File: src/rtl/arc4_pkg.sv
// Shared sizes, FSM state type and seven-segment helper for the ARC4 S-array init slice.
package arc4_pkg;

    localparam int unsigned ADDR_W    = 8;
    localparam int unsigned DATA_W    = 8;
    localparam int unsigned MEM_DEPTH = 256;
    localparam logic [6:0]  HEX_BLANK = 7'h7F;

    typedef enum logic [1:0] {
        IDLE,
        FILL,
        DONE
    } init_state_t;

    // Active-low segments, bit 0 = segment a.
    function automatic logic [6:0] hex_to_seg(input logic [3:0] v);
        logic [6:0] seg;
        seg = HEX_BLANK;
        case (v)
            4'h0: seg = 7'h40;
            4'h1: seg = 7'h79;
            4'h2: seg = 7'h24;
            4'h3: seg = 7'h30;
            4'h4: seg = 7'h19;
            4'h5: seg = 7'h12;
            4'h6: seg = 7'h02;
            4'h7: seg = 7'h78;
            4'h8: seg = 7'h00;
            4'h9: seg = 7'h10;
            4'hA: seg = 7'h08;
            4'hB: seg = 7'h03;
            4'hC: seg = 7'h46;
            4'hD: seg = 7'h21;
            4'hE: seg = 7'h06;
            4'hF: seg = 7'h0E;
            default: seg = HEX_BLANK;
        endcase
        return seg;
    endfunction

endpackage

File: src/rtl/task1_init.sv
// S-array initialiser: walks i = 0..255 once after reset, emitting one write per cycle.
module init
    import arc4_pkg::*;
(
    input  logic              clk,
    input  logic              rst,
    output logic [ADDR_W-1:0] addr,
    output logic [DATA_W-1:0] wrdata,
    output logic              wren,
    output logic              busy,
    output logic              done
);

    init_state_t       state_q, state_d;
    logic [ADDR_W-1:0] i_q, i_d;

    always_ff @(posedge clk) begin
        if (rst) begin
            state_q <= IDLE;
            i_q     <= '0;
        end else begin
            state_q <= state_d;
            i_q     <= i_d;
        end
    end

    always_comb begin
        state_d = state_q;
        i_d     = i_q;
        wren    = 1'b0;
        busy    = 1'b0;
        done    = 1'b0;
        case (state_q)
            IDLE: state_d = FILL;
            FILL: begin
                wren = 1'b1;
                busy = 1'b1;
                i_d  = i_q + 1'b1;
                if (i_q == '1) state_d = DONE;
            end
            DONE: done = 1'b1;
            default: state_d = IDLE;
        endcase
    end

    assign addr   = i_q;
    assign wrdata = DATA_W'(i_q);

endmodule

File: src/rtl/task1.sv
// Top: S-array memory, LED/HEX mapping. Define TASK1_HEX_DEBUG_EN to show i on HEX1:HEX0.
module task1
    import arc4_pkg::*;
(
    input  logic       CLOCK_50,
    input  logic [3:0] KEY,
    output logic [6:0] HEX0,
    output logic [6:0] HEX1,
    output logic [6:0] HEX2,
    output logic [6:0] HEX3,
    output logic [6:0] HEX4,
    output logic [6:0] HEX5,
    output logic [9:0] LEDR
);

    logic              rst;
    logic [ADDR_W-1:0] addr;
    logic [DATA_W-1:0] wrdata;
    logic              wren;
    logic              busy;
    logic              done;
    logic              unused_key;

    logic [DATA_W-1:0] s_mem [MEM_DEPTH];

    assign rst        = KEY[3];
    assign unused_key = ^KEY[2:0];

    init u_init (
        .clk    (CLOCK_50),
        .rst    (rst),
        .addr   (addr),
        .wrdata (wrdata),
        .wren   (wren),
        .busy   (busy),
        .done   (done)
    );

    // Gate with rst so a reset edge landing mid-fill writes nothing.
    always_ff @(posedge CLOCK_50) begin
        if (wren && !rst) s_mem[addr] <= wrdata;
    end

    assign LEDR = {8'b0, busy, done};

`ifdef TASK1_HEX_DEBUG_EN
    assign HEX0 = hex_to_seg(addr[3:0]);
    assign HEX1 = hex_to_seg(addr[7:4]);
`else
    assign HEX0 = HEX_BLANK;
    assign HEX1 = HEX_BLANK;
`endif
    assign HEX2 = HEX_BLANK;
    assign HEX3 = HEX_BLANK;
    assign HEX4 = HEX_BLANK;
    assign HEX5 = HEX_BLANK;

endmodule

File: config.mk
export PLATFORM = asap7
export DESIGN_NAME = task1
export DESIGN_NICKNAME = d
export VERILOG_FILES = /design/src/rtl/arc4_pkg.sv /design/src/rtl/task1_init.sv /design/src/rtl/task1.sv
export SDC_FILE = /design/constraint.sdc
export NUM_CORES = 1
export LEC_CHECK = 0
export ABC_CLOCK_PERIOD_IN_PS = 250
export BUFFER_PORTS_ARGS = -buffer_cell BUFx4_ASAP7_75t_R
export CORE_AREA = 1 1 7 7.2
export CORNER = TC
export CTS_CLUSTER_DIAMETER = 8
export CTS_CLUSTER_SIZE = 20
export DETAILED_ROUTE_END_ITERATION = 7
export DIE_AREA = 0 0 8 8.2
export SLEW_MARGIN = 20
export SYNTH_ARGS = -nofsm -noshare
export SYNTH_HDL_FRONTEND = slang
export SYNTH_SLANG_ARGS = --single-unit
File: constraint.sdc
# times in ps, capacitances in fF
create_clock -name CLOCK_50 -period 250 [get_ports CLOCK_50]
set_clock_uncertainty 5 [all_clocks]
set_input_delay 50 -clock CLOCK_50 [delete_from_list [all_inputs] [get_ports CLOCK_50]]
set_output_delay 50 -clock CLOCK_50 [all_outputs]
set_load 0.5 [all_outputs]
==> results_dict.tcl, run 1 <==
set metrics [dict create \
    status "finished clean" \
    drc_errors 0 \
    fin_util_pct 30.0 \
    hold_end "u_init.addr[1]" \
    fp.dieW_um 8 \
    yosysTopAreaCellShare_pct 37.0 \
    synth_common_cells "BUFx2, DFFHQNx1, OR3x1" \
    finalCritPeriodShare_pct 93.1 \
    grt_max_degree 11 \
    ff2ff_path_depth 4 \
    crit_required_ps 195 \
    wirelength_um 160 \
    ys_seq_area_share_pct 28.4 \
    tightest_slew_ps 67.9 \
    postCtsHoldBufs 0 \
    maxCapViolCount 0 \
    end_kind "output pin" \
    ctsLongestPathBuffers 2 \
    p_per_area_nw_per_um2 8850 \
    grtUsagem3_pct 5.28 \
    crit_slowest_cell "DFFHQNx1" \
    r2r_start "u_init.addr[3]" \
    ir_drop_v 0.00190 \
    synth_top_cells_by_area "BUFx2, DFFHQNx1, OAI21x1" \
    ys_seq_elements 10 \
    critPathArrivalTime_ps 178 \
    port_buffers 3 \
    dp_hpwl_um 134 \
    gp_congestion 0.476 \
    start_kind "flop" \
    path_class "reg2out" \
    antenna_cells 0 \
    syn-mean-instance-area_um2 0.105 \
    hold_start "KEY[3]" \
    worstPathMaxFanout 9 \
    synthFlopType "DFFHQNx1" \
    fmax_mhz 4300 \
    async_flop_share_pct 0 \
    synth.most_common_cell "BUFx2" \
    track_usage_pct 3.25 \
    yosys.area.top_type "BUFx2" \
    vias_per_cell 3.97 \
    synthesis.area_um2 10.3 \
    place_area_um2 10.2 \
    fin_nets 108 \
    synthToLayoutAreaGrowth_pct 3.13 \
    min_path_type "in2reg" \
    rr_endpoint "u_init.addr[6]" \
    ant_nets 0 \
    critPathBufInv 2 \
    r2r_slack_ps 20 \
    finalInstanceArea_um2 10.6 \
    path_cells "INVx2 -> AND2x2 -> BUFx4" \
    cts_buffers 3 \
    grt_pass1_vias 623 \
    synth.distinct_cells 23 \
    drtIter0Drc 11 \
    rows 22 \
    drive_above_1_share_pct 22.5 \
    grt_pass1_wl_um 266 \
    period_minus_slack_ps 233 \
    initial_utilization_pct 29.0 \
    synthCells 98 \
    clock-root-buffer "BUFx2" \
    cts.sinks 10 \
    hold_depth 3 \
    core_um2 35.3 \
    max_stage_delay_ps 59 \
    m2_usage_pct 6.35 \
    dieHeight_um 8.20 \
    leakage_uw 0.00698 \
    cts_setup_buffers 0 \
    critical_path.top_delay_family "flip-flops" \
    cts_tree "done" \
    busiest_layer "M2" \
    clock_latency_ps 40 \
    relSlewSlack_pct 78.8 \
    htreeDepth 1 \
    first_pass_iters 2 \
    io-pin-count 57 \
    wl_per_cell_um 1.10 \
    setup_viol 0 \
    yosysWarnings 1 \
    clkTransAtPathRegs_ps 20 \
    cts_resized 0 \
    via_count 580 \
    fin_hold_ws_ps 54.7 \
    die-area_um2 65.6 \
    overflow 0 \
    drv_slew 0 \
    rsz0062_at_grt "no" \
    tns_ps 0 \
    hold_violations 0 \
    use_m4_pct 2.40 \
]
==> routing by layer <==
layer | wire (um) | part of all wire (%)
M7 | 0 | 0
M6 | 0 | 0
M5 | 19 | 12
M4 | 26 | 16
M3 | 56 | 35
M2 | 57 | 36
==> sequential cells by signal, summed over array words and instances, names as in the netlist <==
register        flops
u_init.addr         8
u_init.state_q      2
==> placed cells by master (no fill, tap or decap) <==
master / synthesis / layout
XOR2x2: 2 / 2
OA21x2: 1 / 1
AND2x4: 1 / 1
OA211x2: 1 / 1
NOR2x1: 1 / 1
TIEHIx1: 1 / 42
BUFx2: 52 / 3
TIELOx1: 1 / 8
AND3x2: 3 / 3
BUFx4f: 0 / 1
BUFx4: 0 / 3
OAI21x1: 3 / 3
AND2x2: 2 / 2
OR4x2: 1 / 1
NAND2x1: 3 / 3
BUFx3: 1 / 2
AND3x1: 3 / 3
DFFHQNx1: 10 / 10
OR2x2: 2 / 2
OR3x1: 4 / 4
INVx1: 1 / 1
NOR3x1: 1 / 1
INVx2: 1 / 1
OR5x1: 2 / 2
OR4x1: 1 / 1
==> final cells by class <==
class	instances	area [um2]
clock buffers	4	0.335
fillers	173	24.7
inverters	2	0.102
multi-input cells	31	3.27
flip-flops and latches	10	2.92
well taps	44	1.28
tie cells	50	2.19
repair buffers	5	0.481
==> stage by stage <==
| step | cells | total power [uW] | setup slack, ps |
|---|---|---|---|
| finish | 146 | 93.6 | 17.3 |
| global route | 146 | 97.7 | 9.45 |
| CTS | 146 | 93.5 | 16.3 |
| detailed placement | 142 | 58.7 | 22.1 |
| global placement | 142 | 58.6 | 23.4 |
| floorplan | 146 | 70.2 | 24.6 |
==> worst max-delay path by stage <==
stage                 startpoint        endpoint  slack (ps)  depth (start not counted)
3_5_place_dp      u_init.addr[3]  u_init.addr[6]          22                          4
4_1_cts        u_init.state_q[1]         LEDR[0]          16                          3
5_1_grt        u_init.state_q[1]         LEDR[0]           9                          3
3_3_place_gp      u_init.addr[3]  u_init.addr[6]          23                          4
6_report       u_init.state_q[1]         LEDR[0]          17                          3
2_1_floorplan     u_init.addr[2]  u_init.addr[6]          25                          4
==> where the power goes <==
group | leakage [uW] | total, uW | switching (uW) | internal (uW)
Clock | 0.000341 | 36.0 | 16.5 | 19.5
Combinational | 0.00442 | 8.23 | 5.43 | 2.79
Sequential | 0.00221 | 49.4 | 1.14 | 48.2
Total | 0.00698 | 93.6 | 23.0 | 70.6
==> tightest hold or removal path, delay by kind of cell <==
family / cells / cell delay (ps)
buf+inv: 2 / 41
simple gates: 1 / 22
==> kinds of logic after synthesis <==
family                    Yosys count  synth area share, %
DFF                                10                 28.4
xor gates and xnor gates            2                 3.13
AOI/OAI and AO/OA                   5                 5.55
buffers and inverters              55                 38.8
other                               2                0.853
and+or+nand+nor                    24                 23.2
No activity file was read; power rests on OpenSTA's default activity.
==> run 2, diff against run 1 <==
--- a/config.mk
+++ b/config.mk
@@ -5,14 +5,15 @@
 export SDC_FILE = /design/constraint.sdc
 export NUM_CORES = 1
 export LEC_CHECK = 0
+export ABC_AREA = 1
 export ABC_CLOCK_PERIOD_IN_PS = 250
 export BUFFER_PORTS_ARGS = -buffer_cell BUFx4_ASAP7_75t_R
-export CORE_AREA = 1 1 7 7.2
+export CORE_AREA = 1 1 7.4 7.6
 export CORNER = TC
 export CTS_CLUSTER_DIAMETER = 8
 export CTS_CLUSTER_SIZE = 20
 export DETAILED_ROUTE_END_ITERATION = 7
-export DIE_AREA = 0 0 8 8.2
+export DIE_AREA = 0 0 8.4 8.6
 export SLEW_MARGIN = 20
 export SYNTH_ARGS = -nofsm -noshare
 export SYNTH_HDL_FRONTEND = slang
==> results_dict.tcl, run 2 <==
set metrics [dict create \
    status "finished clean" \
    fp.dieW_um 8.40 \
    port_buffers 3 \
    postCtsHoldBufs 0 \
    overflow 0 \
    synthFlopType "DFFHQNx1" \
    synth_comb_area_leader "buffers and inverters" \
    grt_pass1_vias 650 \
    ctsLongestPathBuffers 2 \
    r2r_start "u_init.state_q[0]" \
    core_um2 41.3 \
    cts_setup_buffers 0 \
    period_minus_slack_ps 231 \
    synth_top_cells_by_area "BUFx2, DFFHQNx1, NOR2x2" \
    stdcell_count 162 \
    cts.sinks 10 \
    rsz0062_at_grt "no" \
    clock_latency_ps 40 \
    async_flop_share_pct 0 \
    initial_utilization_pct 28.2 \
    yosysWarnings 1 \
    cts_buffers 3 \
    n_fill_cell 210 \
    track_usage_pct 2.92 \
    yosysTopAreaCellShare_pct 32.6 \
    synth_compound_area_share_pct 10.7 \
    crit_required_ps 195 \
    synth.most_common_cell "BUFx2" \
    grt_pass1_wl_um 261 \
    worstPathMaxFanout 3 \
    ys_seq_area_share_pct 25.1 \
    fin_util_pct 29.0 \
    cts_tree "done" \
    tns_ps 0 \
    wirelength_um 161 \
    vias_per_cell 3.72 \
    syn-mean-instance-area_um2 0.105 \
    leakage_uw 0.00697 \
    critPathArrivalTime_ps 176 \
    io-pin-count 57 \
    cts_resized 0 \
    ant_nets 0 \
    hold_start "KEY[3]" \
    crit_start "u_init.state_q[1]" \
    first_pass_iters 2 \
    via_count 602 \
    tightest_slew_ps 55.9 \
    drive_above_1_share_pct 19.3 \
    yosys.area_share.simple_pct 25.9 \
    drv_slew 0 \
    p_per_area_nw_per_um2 8010 \
    path_class "reg2out" \
    synthToLayoutAreaGrowth_pct 3.01 \
    yosys.area.top_type "BUFx2" \
    wl_per_cell_um 0.994 \
    setup_viol 0 \
    dieHeight_um 8.60 \
    clkTransAtPathRegs_ps 21 \
    rows 24 \
    drc_errors 0 \
    hold_violations 0 \
    ys_seq_elements 10 \
    drtIter0Drc 8 \
    end_kind "output pin" \
    mostFrequentLayoutCell "TIEHIx1" \
    gp_congestion 0.483 \
    min_path_type "in2reg" \
    antenna_cells 0 \
    dp_hpwl_um 147 \
    grt_max_degree 7 \
    fin_nets 120 \
    finalCritPeriodShare_pct 92.5 \
    synth_common_cells "BUFx2, DFFHQNx1, INVx1" \
    clock-root-buffer "BUFx2" \
    ir_drop_v 0.00158 \
    fmax_mhz 4320 \
    die-area_um2 72.2 \
    start_kind "flop" \
    synthCells 111 \
    synth-xor-area-share_pct 0 \
    layout_common_cells "TIEHIx1, DFFHQNx1, TIELOx1" \
    dp_cells 158 \
    synthesis.area_um2 11.6 \
    maxCapViolCount 0 \
    largest_reg_flops 8 \
    synthAdderAreaFrac_pct 0 \
    htreeDepth 1 \
    synth.distinct_cells 22 \
    relSlewSlack_pct 82.5 \
]
-- run 2: cell types whose count changed after synthesis, sizes merged, moves of 2 or more --
cell,delta
AND2,-3
AND3,-4
AO21,+2
AOI21,+2
INV,+9
NAND2,+7
NOR2,+10
OR2,-2
OR3,-4
OR4,-2
OR5,-2
XOR2,-2
-- run 2: cell families (layout without fill, tap and decap cells) --
logic type | count (synthesis) | in the layout
AOI/OAI and AO/OA | 10 | 10
DFF | 10 | 10
other | 2 | 50
and+or+nand+nor | 26 | 26
buffers and inverters | 63 | 18
-- run 2: worst paths after layout --
check                           end  slack, ps  cells past startpoint
setup / recovery            LEDR[1]         19                      3
hold / removal    u_init.state_q[1]         22                      2
setup reg to reg     u_init.addr[7]         41                      6
hold reg to reg      u_init.addr[5]         59                      1
-- run 2: power by group --
| group | switching (uW) | internal [uW] | leakage, uW |
|---|---|---|---|
| clock network | 16.7 | 19.6 | 0.000341 |
| registers | 1.41 | 48.2 | 0.00221 |
| logic | 7.45 | 2.65 | 0.00442 |
| total | 25.6 | 70.4 | 0.00697 |
-- run 2: layer usage --
metal	wire length, um	track usage [%]	vias to the layer above
M7	0	0	-
M6	0	0	0
M5	20	2.16	0
M4	37	4.08	29
M3	62	4.54	59
M2	41	4.11	272
M1	-	-	242
-- run 2: worst max-delay path: stages, from the launching register on --
cell and delay, ps:
DFFHQNx1 72, INVx3 19, NOR2x2 15, BUFx4 30
-- run 2: area by class of cell --
cell class | count | area (um2) | area share (%)
repair buffers | 3 | 0.306 | 2.55
flip-flops and latches | 10 | 2.92 | 24.3
clock buffers | 4 | 0.335 | 2.80
multi-input cells | 36 | 4.26 | 35.5
tie cells | 50 | 2.19 | 18.2
inverters | 11 | 0.583 | 4.87
well taps | 48 | 1.40 | 11.7
-- run 2: through the flow --
step	setup slack [ps]	hold WS, ps	area [um2]	total power [uW]
2_1_floorplan	48.8	39.7	13.7	72.2
3_3_place_gp	41.4	58.4	11.6	60.8
3_5_place_dp	39.5	59.6	11.6	60.9
4_1_cts	17.0	21.5	12.0	96.4
5_1_grt	10.5	20.4	12.0	100
6_report	18.7	22.4	12.0	96.0
